This design was run with a modified .lib file in place of the original IHP SG13G2 PDK's. Gate delays, capacitances and power were changed (see the excerpt below), so these are not the results of the original IHP SG13G2. The PDK's .lef, .gds and wire RC files are unchanged.

**src/rtl/bnn_pkg.sv**
```systemverilog
// rtl/bnn_pkg.sv - shared BNN layer-state and sub-phase codes
package bnn_pkg;

    localparam int CNT_W   = 16;
    localparam int DRAIN_W = 4;

    typedef enum logic [2:0] {
        LAYER_IDLE  = 3'b000,
        LAYER_READ  = 3'b001,
        LAYER_CONV1 = 3'b010,
        LAYER_CONV2 = 3'b011,
        LAYER_CONV3 = 3'b100,
        LAYER_FCL1  = 3'b101,
        LAYER_FCL2  = 3'b110
    } layer_e;

    typedef enum logic [1:0] {
        PHASE_GAP   = 2'b00,
        PHASE_RUN   = 2'b01,
        PHASE_DRAIN = 2'b10
    } phase_e;

    // Layers that run the GAP/RUN/DRAIN sub-phase sequence.
    function automatic logic is_compute_layer(input layer_e s);
        return (s inside {LAYER_CONV1, LAYER_CONV2, LAYER_CONV3, LAYER_FCL1, LAYER_FCL2});
    endfunction

    // Any state that counts toward the per-layer timeout.
    function automatic logic is_active(input layer_e s);
        return (s == LAYER_READ) || is_compute_layer(s);
    endfunction

    function automatic layer_e next_layer(input layer_e s);
        case (s)
            LAYER_CONV1: return LAYER_CONV2;
            LAYER_CONV2: return LAYER_CONV3;
            LAYER_CONV3: return LAYER_FCL1;
            LAYER_FCL1:  return LAYER_FCL2;
            default:     return LAYER_IDLE;
        endcase
    endfunction

endpackage

```
**src/rtl/bnn_phase_timer.sv**
```systemverilog
// rtl/bnn_phase_timer.sv - per-layer timeout counter and drain counter
module bnn_phase_timer
    import bnn_pkg::*;
#(
    parameter int                PIPE_DRAIN = 4,
    parameter logic [CNT_W-1:0]  TIMEOUT    = 16'd40000
) (
    input  logic i_clk,
    input  logic i_rstn,
    input  logic i_layer_load,
    input  logic i_layer_count,
    input  logic i_drain_load,
    input  logic i_drain_count,
    output logic o_layer_tc,
    output logic o_drain_tc
);

    // Terminal values mark the last cycle of a layer budget / drain window.
    localparam logic [CNT_W-1:0]   LAYER_LAST = TIMEOUT - CNT_W'(1);
    localparam logic [DRAIN_W-1:0] DRAIN_LAST = DRAIN_W'(PIPE_DRAIN - 1);

    logic [CNT_W-1:0]   r_layer_cnt;
    logic [DRAIN_W-1:0] r_drain_cnt;

    // Layer cycle counter: cleared on layer entry, saturating increment.
    always_ff @(posedge i_clk) begin
        if (!i_rstn) begin
            r_layer_cnt <= '0;
        end else if (i_layer_load) begin
            r_layer_cnt <= '0;
        end else if (i_layer_count && (r_layer_cnt != '1)) begin
            r_layer_cnt <= r_layer_cnt + CNT_W'(1);
        end
    end

    // Drain counter: cleared on DRAIN entry, saturating increment.
    always_ff @(posedge i_clk) begin
        if (!i_rstn) begin
            r_drain_cnt <= '0;
        end else if (i_drain_load) begin
            r_drain_cnt <= '0;
        end else if (i_drain_count && (r_drain_cnt != '1)) begin
            r_drain_cnt <= r_drain_cnt + DRAIN_W'(1);
        end
    end

    assign o_layer_tc = (r_layer_cnt == LAYER_LAST);
    assign o_drain_tc = (r_drain_cnt == DRAIN_LAST);

endmodule

```
**src/rtl/bnn_layer_sequencer.sv**
```systemverilog
// rtl/bnn_layer_sequencer.sv - BNN layer FSM with GAP/RUN/DRAIN sub-phases
module bnn_layer_sequencer
    import bnn_pkg::*;
#(
    parameter int               PIPE_DRAIN = 4,
    parameter logic [CNT_W-1:0] TIMEOUT    = 16'd40000
) (
    input  logic       iCLK,
    input  logic       iRSTn,
    input  logic       iSTART,
    input  logic       iABORT,
    input  logic       iLOAD_DONE,
    input  logic       iRd_DONE,
    output logic [2:0] oSTATE,
    output logic       oRd_EN,
    output logic       oLAYER_START,
    output logic       oBUSY,
    output logic       oDONE,
    output logic       oERR
);

    layer_e r_state;
    layer_e w_nstate;
    phase_e r_phase;
    phase_e w_nphase;

    logic r_rd_en;
    logic r_layer_start;
    logic r_busy;
    logic r_done;
    logic r_err;

    logic w_done;
    logic w_err;
    logic w_layer_load;
    logic w_drain_load;
    logic w_active;
    logic w_layer_tc;
    logic w_drain_tc;

    assign w_active = is_active(r_state);

    bnn_phase_timer #(
        .PIPE_DRAIN (PIPE_DRAIN),
        .TIMEOUT    (TIMEOUT)
    ) u_timer (
        .i_clk         (iCLK),
        .i_rstn        (iRSTn),
        .i_layer_load  (w_layer_load),
        .i_layer_count (w_active),
        .i_drain_load  (w_drain_load),
        .i_drain_count (is_compute_layer(r_state) && (r_phase == PHASE_DRAIN)),
        .o_layer_tc    (w_layer_tc),
        .o_drain_tc    (w_drain_tc)
    );

    // Next-state decode: abort beats timeout, timeout beats normal progress.
    always_comb begin
        w_nstate     = r_state;
        w_nphase     = r_phase;
        w_done       = 1'b0;
        w_err        = r_err;
        w_layer_load = 1'b0;
        w_drain_load = 1'b0;
        if (w_active && iABORT) begin
            w_nstate = LAYER_IDLE;
            w_nphase = PHASE_GAP;
        end else if (w_active && w_layer_tc) begin
            w_nstate = LAYER_IDLE;
            w_nphase = PHASE_GAP;
            w_err    = 1'b1;
        end else begin
            case (r_state)
                LAYER_IDLE: begin
                    if (iSTART && !iABORT) begin
                        w_nstate     = LAYER_READ;
                        w_nphase     = PHASE_GAP;
                        w_err        = 1'b0;
                        w_layer_load = 1'b1;
                    end
                end
                LAYER_READ: begin
                    if (iLOAD_DONE) begin
                        w_nstate     = LAYER_CONV1;
                        w_nphase     = PHASE_GAP;
                        w_layer_load = 1'b1;
                    end
                end
                LAYER_CONV1, LAYER_CONV2, LAYER_CONV3, LAYER_FCL1, LAYER_FCL2: begin
                    case (r_phase)
                        PHASE_GAP: w_nphase = PHASE_RUN;
                        PHASE_RUN: begin
                            if (iRd_DONE) begin
                                w_nphase     = PHASE_DRAIN;
                                w_drain_load = 1'b1;
                            end
                        end
                        PHASE_DRAIN: begin
                            if (w_drain_tc) begin
                                w_nphase = PHASE_GAP;
                                if (r_state == LAYER_FCL2) begin
                                    w_nstate = LAYER_IDLE;
                                    w_done   = 1'b1;
                                end else begin
                                    w_nstate     = next_layer(r_state);
                                    w_layer_load = 1'b1;
                                end
                            end
                        end
                        default: w_nphase = PHASE_GAP;
                    endcase
                end
                default: begin
                    w_nstate = LAYER_IDLE;
                    w_nphase = PHASE_GAP;
                end
            endcase
        end
    end

    // State register; outputs are registered from the next-state decode.
    always_ff @(posedge iCLK) begin
        if (!iRSTn) begin
            r_state       <= LAYER_IDLE;
            r_phase       <= PHASE_GAP;
            r_rd_en       <= 1'b0;
            r_layer_start <= 1'b0;
            r_busy        <= 1'b0;
            r_done        <= 1'b0;
            r_err         <= 1'b0;
        end else begin
            r_state       <= w_nstate;
            r_phase       <= w_nphase;
            r_rd_en       <= is_compute_layer(w_nstate) && (w_nphase == PHASE_RUN);
            r_layer_start <= is_compute_layer(w_nstate) && (w_nphase == PHASE_GAP);
            r_busy        <= (w_nstate != LAYER_IDLE);
            r_done        <= w_done;
            r_err         <= w_err;
        end
    end

    assign oSTATE       = r_state;
    assign oRd_EN       = r_rd_en;
    assign oLAYER_START = r_layer_start;
    assign oBUSY        = r_busy;
    assign oDONE        = r_done;
    assign oERR         = r_err;

endmodule

```
**config.mk**
```make
export PLATFORM = ihp-sg13g2
export DESIGN_NAME = bnn_layer_sequencer
export DESIGN_NICKNAME = d
export VERILOG_FILES = /design/src/rtl/bnn_pkg.sv /design/src/rtl/bnn_phase_timer.sv /design/src/rtl/bnn_layer_sequencer.sv
export SDC_FILE = /design/constraint.sdc
export NUM_CORES = 1
export LEC_CHECK = 0
export BUFFER_PORTS_ARGS = -buffer_cell sg13g2_buf_2
export CAP_MARGIN = 20
export CORE_MARGIN = 22
export CORE_UTILIZATION = 55
export CTS_BUF_LIST = sg13g2_buf_2 sg13g2_buf_4 sg13g2_buf_8
export CTS_CLUSTER_SIZE = 4
export DETAILED_ROUTE_END_ITERATION = 6
export GPL_TIMING_DRIVEN = 0
export LIB_FILES = /design/modified/sg13g2_stdcell_typ_1p20V_25C.lib
export PLACE_DENSITY = 0.79
export RECOVER_POWER = 50
export SKIP_LAST_GASP = 1
export SYNTH_ARGS = -nofsm -noshare
export SYNTH_HDL_FRONTEND = slang
export SYNTH_SLANG_ARGS = --single-unit
```
**constraint.sdc**
```tcl
create_clock -name iCLK -period 1.95 [get_ports iCLK]
set_clock_uncertainty 0.1 [all_clocks]
set_input_delay 0.4875 -clock iCLK [delete_from_list [all_inputs] [get_ports iCLK]]
set_output_delay 0.4875 -clock iCLK [all_outputs]
set_load 0.1 [all_outputs]
```
**ihp-sg13g2_excerpts/config.mk**
```make
# Excerpt of ihp-sg13g2/config.mk
# The design's config.mk overrides what is set with ?=.
export DONT_USE_CELLS += \
sg13g2_lgcp_1 \
sg13g2_sighold \
sg13g2_slgcp_1 \
sg13g2_dfrbp_2
export CORE_MARGIN ?= 17.5
export PLACE_DENSITY ?= 0.65
export MIN_ROUTING_LAYER    ?= Metal2
export MAX_ROUTING_LAYER    ?= Metal5
```
**ihp-sg13g2_excerpts/tech.lef**
```lef
# Excerpt of ihp-sg13g2/lef/sg13g2_tech.lef
LAYER Metal2
  TYPE ROUTING ;
  DIRECTION VERTICAL ;
  PITCH 0.48 ;
  WIDTH 0.20 ;
END Metal2
LAYER Metal3
  TYPE ROUTING ;
  DIRECTION HORIZONTAL ;
  PITCH 0.42 ;
  WIDTH 0.20 ;
END Metal3
LAYER Metal4
  TYPE ROUTING ;
  DIRECTION VERTICAL ;
  PITCH 0.48 ;
  WIDTH 0.20 ;
END Metal4
LAYER Metal5
  TYPE ROUTING ;
  DIRECTION HORIZONTAL ;
  PITCH 0.42 ;
  WIDTH 0.20 ;
END Metal5
# Excerpt of ihp-sg13g2/lef/sg13g2_stdcell.lef
SITE CoreSite
  CLASS CORE ;
  SIZE 0.48 BY 3.78 ;
END CoreSite
```
**ihp-sg13g2_excerpts/setRC.tcl**
```tcl
# Excerpt of ihp-sg13g2/setRC.tcl
# kohm/um and pF/um, for estimates until the routed wires are extracted.
set_layer_rc -layer Metal2 -resistance 2.53519E-03 -capacitance 1.69121E-04
set_layer_rc -layer Metal3 -resistance 1.54329E-03 -capacitance 1.82832E-04
set_layer_rc -layer Metal4 -resistance 6.31424E-04 -capacitance 1.66454E-04
set_layer_rc -layer Metal5 -resistance 6.84051E-04 -capacitance 8.57431E-05
set_wire_rc -signal -resistance 2.07259E-03 -capacitance 1.73072E-04
set_wire_rc -clock -resistance 2.48603E-03 -capacitance 1.44812E-04
```
**ihp-sg13g2_excerpts/modified/cells.lib**
```liberty
/* Modified .lib (not the original IHP SG13G2 values) */
/* Excerpt of the modified library that the flow read. It holds, for a selection of cell families,
   the type with the most total area after synthesis of run 1. Some cells of the worst setup path
   after synthesis of run 1 are included. Some of that path's arcs have their delay table, with only
   the index points near the path's slews and loads. Where several tables fit an arc's edges, the
   slowest sets its delay; tables that set no delay on this path are left out. Further tables are
   examples, with their first few index points only. Everything else is left out. */
/* /design/modified/sg13g2_stdcell_typ_1p20V_25C.lib (modified) */
library (sg13g2_stdcell_typ_1p20V_25C) {
  delay_model : table_lookup;
  capacitive_load_unit (1,pf);
  leakage_power_unit : "1pW";
  time_unit : "1ns";
  voltage_unit : "1V";
  nom_voltage : 1.2;
  power_lut_template (POWER_7x7ds1) {
    variable_1 : input_transition_time;
    variable_2 : total_output_net_capacitance;
  }
  lu_table_template (TIMING_DELAY_7x7ds1) {
    variable_1 : input_net_transition;
    variable_2 : total_output_net_capacitance;
  }
  power_lut_template (passive_POWER_7x1ds1) {
    variable_1 : input_transition_time;
  }
  cell (sg13g2_a21o_1) {
    area : 12.7008;
    pin (X) {
      direction : "output";
      function : "((A1*A2)+B1)";
      timing () {
        related_pin : "A2";
        timing_sense : positive_unate;
        timing_type : combinational;
        when : "!B1";
        cell_fall (TIMING_DELAY_7x7ds1) {
          index_1 ("0.0186, 0.0966");
          index_2 ("0.001, 0.0234, 0.039");
          values ( \
            "0.153846, 0.2525, 0.307856", \
            "0.20166, 0.301321, 0.356582" \
          );
        }
      }
    }
    pin (A1) {
      direction : "input";
      capacitance : 0.0025817;
    }
    pin (A2) {
      direction : "input";
      capacitance : 0.00266697;
    }
    pin (B1) {
      direction : "input";
      capacitance : 0.00250005;
    }
  }
  cell (sg13g2_a21oi_1) {
    area : 9.072;
    cell_leakage_power : 61.8176;
    pin (Y) {
      direction : "output";
      function : "!((A1*A2)+B1)";
    }
    pin (A1) {
      direction : "input";
      capacitance : 0.00286322;
    }
    pin (A2) {
      direction : "input";
      capacitance : 0.00289702;
    }
    pin (B1) {
      direction : "input";
      capacitance : 0.00273438;
    }
  }
  cell (sg13g2_and3_1) {
    area : 12.7008;
    cell_leakage_power : 139.329;
    pin (X) {
      direction : "output";
      function : "(A*B*C)";
      timing () {
        related_pin : "A";
        timing_sense : positive_unate;
        timing_type : combinational;
        cell_rise (TIMING_DELAY_7x7ds1) {
          index_1 ("0.0186, 0.0966, 0.174");
          index_2 ("0.001, 0.0234");
          values ( \
            "0.0818094, 0.150612", \
            "0.110747, 0.180014", \
            "0.131813, 0.202477" \
          );
        }
      }
    }
    pin (A) {
      direction : "input";
      capacitance : 0.00271322;
    }
    pin (B) {
      direction : "input";
      capacitance : 0.00269042;
    }
    pin (C) {
      direction : "input";
      capacitance : 0.00269905;
    }
  }
  cell (sg13g2_buf_2) {
    area : 9.072;
    cell_leakage_power : 116.189;
    pin (X) {
      direction : "output";
      function : "A";
      timing () {
        related_pin : "A";
        timing_sense : positive_unate;
        timing_type : combinational;
        cell_rise (TIMING_DELAY_7x7ds1) {
          index_1 ("0.174, 0.3294, 0.6408, 1.263");
          index_2 ("0.001, 0.0468, 0.078");
          values ( \
            "0.147166, 0.238036, 0.292766", \
            "0.19099, 0.287146, 0.340985", \
            "0.251171, 0.359686, 0.41296", \
            "0.332612, 0.460578, 0.514891" \
          );
        }
      }
    }
    pin (A) {
      direction : "input";
      capacitance : 0.00238353;
    }
  }
  cell (sg13g2_buf_8) {
    area : 23.5872;
    pin (X) {
      direction : "output";
      function : "A";
      timing () {
        related_pin : "A";
        timing_sense : positive_unate;
        timing_type : combinational;
        cell_rise (TIMING_DELAY_7x7ds1) {
          index_1 ("0.0966, 0.174, 0.3294");
          index_2 ("0.001, 0.1872");
          values ( \
            "0.117098, 0.209619", \
            "0.147845, 0.24282", \
            "0.192305, 0.292859" \
          );
        }
      }
    }
    pin (A) {
      direction : "input";
      capacitance : 0.00779486;
    }
  }
  cell (sg13g2_dfrbpq_1) {
    area : 48.9888;
    cell_leakage_power : 260.363;
    pin (Q) {
      direction : "output";
      function : "IQ";
      timing () {
        related_pin : "CLK";
        timing_sense : non_unate;
        timing_type : rising_edge;
        cell_rise (TIMING_DELAY_7x7ds1) {
          index_1 ("0.0186, 0.0966");
          index_2 ("0.0648, 0.108");
          values ( \
            "0.319905, 0.43347", \
            "0.355914, 0.469554" \
          );
        }
      }
    }
    pin (CLK) {
      direction : "input";
      capacitance : 0.00357289;
      internal_power () {
        rise_power (passive_POWER_7x1ds1) {
          index_1 ("0.0186, 0.0966");
          values ( \
            "0.00817463, 0.00788877" \
          );
        }
      }
    }
    pin (D) {
      direction : "input";
      capacitance : 0.00183131;
    }
    pin (RESET_B) {
      direction : "input";
      capacitance : 0.00656179;
    }
    ff (IQ,IQN) {
      clear : "RESET_B'";
      clocked_on : "CLK";
      next_state : "D";
    }
  }
  cell (sg13g2_inv_1) {
    area : 5.4432;
    cell_leakage_power : 28.3514;
    pin (Y) {
      direction : "output";
      function : "!(A)";
      timing () {
        related_pin : "A";
        timing_sense : negative_unate;
        timing_type : combinational;
        cell_rise (TIMING_DELAY_7x7ds1) {
          index_1 ("0.0186, 0.0966, 0.174");
          index_2 ("0.001, 0.0234, 0.039");
          values ( \
            "0.0277623, 0.114611, 0.172985", \
            "0.0537751, 0.171962, 0.232662", \
            "0.0667701, 0.217391, 0.28517" \
          );
        }
      }
    }
    pin (A) {
      direction : "input";
      capacitance : 0.00329757;
    }
  }
  cell (sg13g2_mux2_1) {
    area : 18.144;
    cell_leakage_power : 157.657;
    pin (X) {
      direction : "output";
      function : "(!S*A0)+(S*A1)";
      timing () {
        related_pin : "A0";
        timing_sense : positive_unate;
        timing_type : combinational;
        cell_rise (TIMING_DELAY_7x7ds1) {
          index_1 ("0.0186, 0.0966, 0.174");
          index_2 ("0.001, 0.0234");
          values ( \
            "0.0847611, 0.160528", \
            "0.122863, 0.198986", \
            "0.14879, 0.225872" \
          );
        }
      }
    }
    pin (A0) {
      direction : "input";
      capacitance : 0.00283616;
    }
    pin (A1) {
      direction : "input";
      capacitance : 0.0029423;
    }
    pin (S) {
      direction : "input";
      capacitance : 0.00515132;
    }
  }
  cell (sg13g2_nand4_1) {
    area : 10.8864;
    cell_leakage_power : 63.1845;
    pin (Y) {
      direction : "output";
      function : "!(A*B*C*D)";
      timing () {
        related_pin : "A";
        timing_sense : negative_unate;
        timing_type : combinational;
        cell_rise (TIMING_DELAY_7x7ds1) {
          index_1 ("0.0186, 0.0966, 0.174");
          index_2 ("0.001, 0.0234");
          values ( \
            "0.0397914, 0.132499", \
            "0.0766869, 0.195637", \
            "0.0950045, 0.245987" \
          );
        }
      }
      internal_power () {
        related_pin : "D";
        rise_power (POWER_7x7ds1) {
          index_1 ("0.0186, 0.0966, 0.174");
          index_2 ("0.001, 0.0234");
          values ( \
            "0.0019251, 0.00189418", \
            "0.00175833, 0.00182556", \
            "0.001777, 0.00177965" \
          );
        }
      }
    }
    pin (A) {
      direction : "input";
      capacitance : 0.00252651;
    }
    pin (B) {
      direction : "input";
      capacitance : 0.0026491;
    }
    pin (C) {
      direction : "input";
      capacitance : 0.00266558;
    }
    pin (D) {
      direction : "input";
      capacitance : 0.00263942;
    }
  }
  cell (sg13g2_nor2_1) {
    area : 7.2576;
    cell_leakage_power : 41.4618;
    pin (Y) {
      direction : "output";
      function : "!(A+B)";
      internal_power () {
        related_pin : "B";
        rise_power (POWER_7x7ds1) {
          index_1 ("0.0186, 0.0966, 0.174");
          index_2 ("0.001, 0.0234, 0.039");
          values ( \
            "0.00234026, 0.00277798, 0.00278061", \
            "0.00225287, 0.00251261, 0.00254983", \
            "0.00241431, 0.00248944, 0.00250939" \
          );
        }
      }
    }
    pin (A) {
      direction : "input";
      capacitance : 0.00331434;
    }
    pin (B) {
      direction : "input";
      capacitance : 0.00318178;
    }
  }
  cell (sg13g2_nor4_2) {
    area : 21.7728;
    pin (Y) {
      direction : "output";
      function : "!(A+B+C+D)";
      timing () {
        related_pin : "B";
        timing_sense : negative_unate;
        timing_type : combinational;
        cell_fall (TIMING_DELAY_7x7ds1) {
          index_1 ("0.0966, 0.174, 0.3294");
          index_2 ("0.001, 0.0468");
          values ( \
            "0.0710987, 0.154208", \
            "0.0934535, 0.19786", \
            "0.123945, 0.264669" \
          );
        }
      }
    }
    pin (A) {
      direction : "input";
      capacitance : 0.00627718;
    }
    pin (B) {
      direction : "input";
      capacitance : 0.0062317;
    }
    pin (C) {
      direction : "input";
      capacitance : 0.00618255;
    }
    pin (D) {
      direction : "input";
      capacitance : 0.00603203;
    }
  }
  cell (sg13g2_o21ai_1) {
    area : 9.072;
    cell_leakage_power : 83.5824;
    pin (Y) {
      direction : "output";
      function : "!((A1+A2)*B1)";
      timing () {
        related_pin : "A1";
        timing_sense : negative_unate;
        timing_type : combinational;
        cell_rise (TIMING_DELAY_7x7ds1) {
          index_1 ("0.0186, 0.0966");
          index_2 ("0.0234, 0.039");
          values ( \
            "0.203501, 0.301195", \
            "0.232989, 0.330942" \
          );
        }
      }
    }
    pin (A1) {
      direction : "input";
      capacitance : 0.00377614;
    }
    pin (A2) {
      direction : "input";
      capacitance : 0.00374147;
    }
    pin (B1) {
      direction : "input";
      capacitance : 0.00359479;
    }
  }
  cell (sg13g2_or4_1) {
    area : 14.5152;
    cell_leakage_power : 84.3941;
    pin (X) {
      direction : "output";
      function : "(A+B+C+D)";
      timing () {
        related_pin : "A";
        timing_sense : positive_unate;
        timing_type : combinational;
        cell_rise (TIMING_DELAY_7x7ds1) {
          index_1 ("0.0186, 0.0966, 0.174");
          index_2 ("0.001, 0.0234, 0.039");
          values ( \
            "0.0668745, 0.135819, 0.179562", \
            "0.109524, 0.178317, 0.222075", \
            "0.138995, 0.209011, 0.252609" \
          );
        }
      }
    }
    pin (A) {
      direction : "input";
      capacitance : 0.00282076;
    }
    pin (B) {
      direction : "input";
      capacitance : 0.00272189;
    }
    pin (C) {
      direction : "input";
      capacitance : 0.00268619;
    }
    pin (D) {
      direction : "input";
      capacitance : 0.0025967;
    }
  }
  cell (sg13g2_tiehi) {
    area : 7.2576;
    cell_leakage_power : 36.001;
    pin (L_HI) {
      direction : "output";
      function : "1";
    }
  }
  cell (sg13g2_xnor2_1) {
    area : 14.5152;
    cell_leakage_power : 124.651;
    pin (Y) {
      direction : "output";
      function : "!(A^B)";
      timing () {
        related_pin : "A";
        timing_sense : non_unate;
        timing_type : combinational;
        cell_rise (TIMING_DELAY_7x7ds1) {
          index_1 ("0.0186, 0.0966, 0.174");
          index_2 ("0.001, 0.0234, 0.039");
          values ( \
            "0.0495005, 0.169638, 0.251476", \
            "0.0745634, 0.198911, 0.28108", \
            "0.090133, 0.224194, 0.307073" \
          );
        }
      }
    }
    pin (A) {
      direction : "input";
      capacitance : 0.0053407;
    }
    pin (B) {
      direction : "input";
      capacitance : 0.00483389;
    }
  }
}
```
Results with the modified .lib:
### The excerpt's cells in the synthesized netlist of run 1

Cells by type:

| library cell | count | area of all instances (sq um) |
|---|---|---|
| dfrbpq_1 | 30 | 1,469.7 |
| nor2_1 | 28 | 203.2 |
| nand4_1 | 12 | 130.6 |
| a21oi_1 | 12 | 108.9 |
| xnor2_1 | 7 | 101.6 |
| o21ai_1 | 10 | 90.7 |
| and3_1 | 5 | 63.5 |
| nor4_2 | 2 | 43.5 |
| inv_1 | 7 | 38.1 |
| buf_2 | 3 | 27.2 |
| buf_8 | 1 | 23.6 |
| mux2_1 | 1 | 18.1 |
| or4_1 | 1 | 14.5 |
| a21o_1 | 1 | 12.7 |
| tiehi | 1 | 7.3 |
| other types (16) | 66 | 644.0 |
| total | 187 | 2,997.3 |

### Cell delays on the worst setup path before layout of run 1

Ideal clock, no wire load.

| launch | value |
|---|---|
| kind | register to register |
| clock arrival at the launching flip-flop | 0.0000 ns |

Arc by arc:

| library cell | timing arc | transitions | slew at the input (ns) | fanout | output load (pF) | cell delay (ns) |
|---|---|---|---|---|---|---|
| dfrbpq_1 | CLK->Q | rise->rise | 0.0000 | 2 | 0.1024 | 0.4102 |
| buf_2 | A->X | rise->rise | 0.3989 | 10 | 0.0306 | 0.2682 |
| and3_1 | A->X | rise->rise | 0.1025 | 1 | 0.0021 | 0.1157 |
| buf_1 | A->X | rise->rise | 0.0349 | 6 | 0.0225 | 0.1499 |
| nor4_2 | B->Y | rise->fall | 0.1254 | 4 | 0.0104 | 0.0980 |
| a21o_1 | A2->X | fall->fall | 0.0900 | 2 | 0.0073 | 0.2258 |
| o21ai_1 | A1->Y | fall->rise | 0.0621 | 7 | 0.0270 | 0.2423 |
| buf_8 | A->X | rise->rise | 0.2742 | 10 | 0.0328 | 0.1934 |
| nor2_1 | A->Y | rise->fall | 0.0514 | 1 | 0.0018 | 0.0454 |

| end of the path | value |
|---|---|
| arrival | 1.7488 ns |
| data required time | 1.7355 ns |
| path slack | -0.0133 ns |

Results with the modified .lib:
==> results of run 1 <==
[kinds of logic after synthesis]
family | count (synthesis) | share of synthesized area [%]
AO/OA/AOI/OAI | 26 | 8.29
XOR/XNOR | 12 | 5.81
buffers and inverters | 13 | 3.45
flip-flops | 30 | 49.0
multiplexers | 1 | 0.605
other | 1 | 0.242
AND/OR/NAND/NOR | 104 | 32.6
[path summary, 6_finish.rpt]
check                    startpoint                endpoint  slack [ns]  cells past startpoint
max                       oSTATE[0]  u_timer.r_layer_cnt[8]        0.14                      9
min          u_timer.r_layer_cnt[5]  u_timer.r_layer_cnt[5]        0.22                      2
max reg2reg               oSTATE[0]  u_timer.r_layer_cnt[8]        0.14                      9
min reg2reg  u_timer.r_layer_cnt[5]  u_timer.r_layer_cnt[5]        0.22                      2
[cell type report]
cell class | count | area, um^2
clock buffers | 11 | 160
fillers | 273 | 1680
flip-flops and latches | 30 | 1470
tie cells | 30 | 218
repair buffers | 23 | 210
plain buffers | 5 | 58.1
multi-input cells | 143 | 1440
inverters | 7 | 39.9
[registers in the layout, summed over array words and instances, names as in the netlist]
signal and count:
u_timer.r_layer_cnt 16, oSTATE 3, oDONE 1, u_timer.r_drain_cnt 4
oBUSY 1, oERR 1, oRd_EN 1, oLAYER_START 1
r_phase 2
[stage by stage]
step | instances | setup slack [ns] | setup TNS, ns | hold slack (ns)
2_1_floorplan | 216 | 0.0239 | 0 | 0.187
3_3_place_gp | 229 | -0.0432 | -0.395 | 0.199
3_5_place_dp | 235 | -0.333 | -2.77 | 0.213
4_1_cts | 247 | 0.0169 | 0 | 0.226
5_1_grt | 249 | 0.00850 | 0 | 0.250
6_report | 249 | 0.144 | 0 | 0.222
[worst reg2reg max path, stage delays in order, from the launching register on]
cell      delay [ns]
dfrbpq_2        0.18
buf_2           0.10
buf_2           0.15
and3_2          0.15
nor4_2          0.26
a21o_1          0.28
o21ai_1         0.13
buf_8           0.14
buf_4           0.12
nor2_1          0.08
[synth_stat cells, drive strengths merged (6+ instances only)]
master / count
nor2: 28
dfrbpq: 30
nand2: 15
o21ai: 10
xnor2: 7
inv: 7
buf: 6
nor4: 8
nand4: 12
nor3: 9
a21oi: 12
nand3: 8
[where the power goes]
group          switching [W]  internal (W)
clock               0.000160      0.000184
combinational      0.0000564     0.0000214
sequential        0.00000247      0.000620
[metal layers]
| metal | vias up | share of wire, % | track usage [%] |
|---|---|---|---|
| Metal5 | - | 0 | 0 |
| Metal4 | 0 | 4.0 | 0 |
| Metal3 | 41 | 40 | 7.64 |
| Metal2 | 617 | 56 | 13.4 |
| Metal1 | 777 | - | - |
[timing repair]
action / CTS / global route
hold buffers: 0 / 0
endpoints found under the setup margin: 13 / 21
gates cloned: 0 / 0
setup buffers: 2 / 2
gates resized for setup: 1 / 15
pin swaps: 3 / 7
==> metrics.md, run 1 <==
| Metric | Value |
|---|---|
| WP buf/inv | 4 |
| Wire length per cell | between 15 and 20 um |
| Pwr per Cell Area | 291 nW/um^2 |
| Maxcap violations | 0 |
| CTS sink count | 30 |
| DR WL Metal4 | approximately 190 um |
| Overall Power | around 0.0010 W |
| Iter 0 DRT Violations | 84 |
| Commonest non-fill, non-tap cell in the layout | tiehi |
| Chip height | about 120 um |
| Syn avg cell area | between 15 and 20 um^2 |
| # DRC | 0 |
| Initial Util | 56.8% |
| Longest Clk Path Bufs | 2 |
| Detailed Routing Iterations Pass 1 | 4 |
| First-pass GRT wire length | around 7800 um |
| Post-Synthesis Cells | ~190 |
| Most frequent cells in the layout | 30 x tiehi, 29 x dfrbpq_1, 27 x nor2_1 |
| Register bit count reported by yosys | 30 |
| Critical path type | reg2reg |
| Total wire length | ~4800 um |
| Vias in the first global route | about 1400 |
| Post-layout instance area | around 3600 um^2 |
| Clk slew on worst S/H paths | approximately 0.050 ns |
| GRT Total Usage | between 5 and 6% |
| Die area | ~14000 um^2 |
| Vias per inst | about 5.8 |
| Largest net degree at the start of global routing | 9 |
| Outcome | complete, no violations |
| Tmin final | approximately 1.8 ns |
| Core box area | ~5300 um^2 |
| Worst path arrival time | approximately 1.9 ns |
| Dpl cell area | roughly 3400 um^2 |
| Layout Nets | approximately 260 |
| IR drop worst, VDD | about 4400 uV |
| Share of post-route cells with drive strength above 1 | ~15% |
| Top-Level Pins | 14 |
| CP cell instances | buf_2, buf_2, and3_2, nor4_2, a21o_1, o21ai_1, buf_8, buf_4, nor2_1 |
| Total global routing overflow | 0 |
| Worst setup EP type | flip-flop |
| Final setup viols | 0 |
| Pleak | slightly above 70 nW |
| Area Overhead vs Synth | 20.0% |
| FMAX | 554 MHz |
| RSZ-0062 raised after global routing | false |
| Die width | 118 um |
| Metal3 Routed Length | approximately 1900 um |
| Initial antenna violation count | 0 |
| Clock Tree Root | buf_4 |
| PortBufs | 13 |
| Worst path max stage delay | about 0.28 ns |
| Synth area leaders | dfrbpq_1 49%, nor2_1 6.8%, nand4_1 4.4% |
| Max-fanout violation count | 0 |
| Critical Path RT | approximately 2 ns |
| Fin. Hold Viols | 0 |
| Worst-skew pair later-pin latency | 0.28 ns |
| Top cell type's share of synthesized area | approximately half |
| Max-Slew Margin vs Limit | roughly four fifths |
| # Taps | 0 |
| Seq/Total Area, Yosys | 49.0% |
| Most frequent CP cell | buf_2 |
| Syn. warnings | 1 |
| Primary FF master, synth | dfrbpq_1 |
| Cell taking the most area after synthesis | dfrbpq_1 |
| CP delay by family, top | buffers and inverters |
| Crit path launch type | flip-flop |
| Vias | approximately 1400 |
| CTS tree | done |
| Critical Path Slowest Stage Cell | a21o_1 |
| Final Max Tran Viols | 0 |
| Tightest Hold Check Type | reg2reg |
| CTS Buf Count | 9 |
| ANT nets after route | 0 |
| Row cnt | 19 |
| Netlist Area Pre-Place | ~3000 um^2 |
| Crit share post-route | a little over 90% |
| Antenna diode count | 0 |
| DRT Metal2 WL | roughly 2700 um |
| Gp weighted congestion | between 0.4 and 0.5 |
| Worst-Margin Slew | about 0.54 ns |
| Synth cell types | 31 |
| Fin util | 68.2% |
| Post-DP HPWL | between 3000 and 4000 um |
| H-tree depth | 3 |
| CP Max Fanout | 8 |
No activity file was read; power rests on OpenSTA's default activity.
==> run 2: changes to the inputs <==
==> constraint.sdc (replaced) <==
create_clock -name iCLK -period 1.95 [get_ports iCLK]
set_clock_uncertainty 0.1 [all_clocks]
set_input_delay 0.0975 -clock iCLK [delete_from_list [all_inputs] [get_ports iCLK]]
set_output_delay 0.0975 -clock iCLK [all_outputs]
set_load 0.1 [all_outputs]
Results with the modified .lib:
==> metrics.md, run 2 (synthesis gave the netlist of run 1 again) <==
| Metric | Value |
|---|---|
| DRT Metal2 WL | 2730 um (+0.93%) |
| Most flop-heavy register | u_timer.r_layer_cnt |
| CTS tree | done |
| Maxcap violations | 0 (unchanged) |
| Sw Share | 20.9% (-0.068 points) |
| GRT Total Usage | 5.16% (+0.074 points) |
| Worst path arrival time | 1.87 ns (about the same) |
| CP Max Fanout | 8 (unchanged) |
| Internal power | 0.000829 W (+0.35%) |
| Most frequent cells in the layout | 30 x tiehi, 29 x dfrbpq_1, 27 x nor2_1 |
| Longest Clk Path Bufs | 2 (unchanged) |
| Antenna diode count | 0 (unchanged) |
| Crit share post-route | 92.7% (about the same) |
| CTS sink count | 30 (unchanged) |
| DR WL Metal4 | 170 um (-11%) |
| Gp weighted congestion | 0.476 (unchanged) |
| Logic pwr share | 7.7% (+0.3 points) |
| Post-DP HPWL | 3480 um (unchanged) |
| Metal3 Routed Length | 1930 um (+1.0%) |
| Area Overhead vs Synth | 21.6% |
| IR drop worst, VDD | 3060 uV (-31%) |
| Vias per inst | 5.69 (-1.2%) |
| Largest register FFs | 16 (unchanged) |
| Worst hold margin | 0.0460 ns (-0.176 ns) |
| Reg power frac | 59.5% (about the same) |
| Worst setup EP type | flip-flop |
| Commonest non-fill, non-tap cell in the layout | tiehi |
| # Taps | 0 (unchanged) |
| Initial Util | 56.8% (unchanged) |
| FMAX | 553 MHz (about the same) |
| Place WS | -0.333 ns (unchanged) |
| Vias in the first global route | 1404 (+1.1%) |
| Worst-Margin Slew | 0.549 ns (+0.0102 ns) |
| Post-route setup slack | 0.143 ns (-0.000700 ns) |
| # DRC | 0 (unchanged) |
| Initial antenna violation count | 0 (unchanged) |
| Tightest Hold Check Type | in2reg |
| Pleak | 69.8 nW (-1.3%) |
| Die area | 13900 um^2 (unchanged) |
| RSZ-0062 raised after global routing | false |
| CTS Buf Count | 9 (unchanged) |
| Fin. Hold Viols | 0 (unchanged) |
| Top-Level Pins | 14 (unchanged) |
| Row cnt | 19 (unchanged) |
| Vias | 1435 (unchanged) |
| Total wire length | 4830 um (+0.48%) |
| Crit path launch type | flip-flop |
| Final setup viols | 0 (unchanged) |
| H-tree depth | 3 (unchanged) |
| Max-fanout violation count | 0 (unchanged) |
| Largest net degree at the start of global routing | 9 (unchanged) |
| Iter 0 DRT Violations | 70 (-17%) |
| Clock Tree Root | buf_4 |
| First-pass GRT wire length | 7910 um (+1.4%) |
| Clock share of power | 32.8% (-0.2 points) |
| Share of post-route cells with drive strength above 1 | 14.7% (-0.18 points) |
| Net Switching | 0.000219 W (about the same) |
| Tmin final | 1.81 ns (+0.000700 ns) |
| Clk slew on worst S/H paths | 0.05 ns (about the same) |
| Total global routing overflow | 0 (unchanged) |
| Chip height | 118 um (unchanged) |
| Core box area | 5270 um^2 (unchanged) |
| Wire length per cell | 19.2 um (-0.72%) |
| Final Max Tran Viols | 0 (unchanged) |
| Max-Slew Margin vs Limit | 78.1% (-0.41 points) |
| Critical path type | reg2reg |
| PortBufs | 13 (unchanged) |
| Outcome | complete, no violations |
| ANT nets after route | 0 (unchanged) |
| Detailed Routing Iterations Pass 1 | 4 (unchanged) |
| Die width | 118 um (unchanged) |
| Pwr per Cell Area | 287 nW/um^2 (-1.1%) |
| Critical Path RT | 2.01 ns (about the same) |
| Layout Nets | 258 (+1.2%) |
| Worst-skew pair later-pin latency | 0.28 ns (about the same) |
-- run 2: power by group through the flow --
stage | sequential (W) | combinational (W) | clock (W)
after global routing | 0.000623 | 0.0000883 | 0.000378
after detailed placement | 0.000632 | 0.0000723 | 0
after global placement | 0.000632 | 0.0000698 | 0
final | 0.000623 | 0.0000810 | 0.000344
after floorplan | 0.000648 | 0.0000377 | 0
after CTS | 0.000623 | 0.0000779 | 0.000355
-- run 2: worst paths after layout --
check | startpoint | end | slack [ns] | cells past startpoint
hold reg to reg | u_timer.r_layer_cnt[5] | u_timer.r_layer_cnt[5] | 0.22 | 2
setup reg to reg | oSTATE[0] | u_timer.r_layer_cnt[8] | 0.14 | 9
setup / recovery | oSTATE[0] | u_timer.r_layer_cnt[8] | 0.14 | 9
hold / removal | iRd_DONE | oRd_EN | 0.05 | 4
-- run 2: what timing repair did --
| item | in CTS | in global routing |
|---|---|---|
| hold endpoints to repair | 3 | 0 |
| pin swaps | 3 | 7 |
| setup buffers | 2 | 2 |
| endpoints found under the setup margin | 13 | 21 |
| resized for setup | 1 | 15 |
| hold buffers | 3 | 0 |
| gates cloned | 0 | 0 |
-- run 2: layout make-up --
| class | count | area (um^2) |
|---|---|---|
| fillers | 268 | 1630 |
| flip-flops and latches | 30 | 1470 |
| multi-input cells | 143 | 1440 |
| repair buffers | 26 | 259 |
| tie cells | 30 | 218 |
| clock buffers | 11 | 160 |
| plain buffers | 5 | 58.1 |
| inverters | 7 | 39.9 |
-- run 2: per-stage QoR --
| stage | cell area, um^2 | std cells | utilization, % | TNS, ns | total power [W] |
|---|---|---|---|---|---|
| 6_report | 3650 | 252 | 69.1 | 0 | 0.00105 |
| 4_1_cts | 3590 | 250 | 68.0 | 0 | 0.00106 |
| 5_1_grt | 3650 | 252 | 69.1 | 0 | 0.00109 |
| 3_5_place_dp | 3370 | 235 | 63.9 | -2.77 | 0.000704 |
| 2_1_floorplan | 3210 | 216 | - | 0 | 0.000686 |
| 3_3_place_gp | 3330 | 229 | 63.1 | -0.395 | 0.000702 |
-- run 2: layer usage --
layer / up-vias / share of wire (%) / global-route usage [%]
Metal1: 782 / - / -
Metal2: 620 / 56 / 13.7
Metal3: 33 / 40 / 7.70
Metal4: 0 / 3.5 / 0
Metal5: - / 0 / 0
-- run 2: worst max-delay path, stage by stage (launching register included) --
cell and delay, ns:
dfrbpq_2 0.18, buf_2 0.10, buf_2 0.16, and3_2 0.15
nor4_2 0.26, a21o_1 0.28, o21ai_1 0.13, buf_8 0.14
buf_4 0.12, nor2_1 0.08
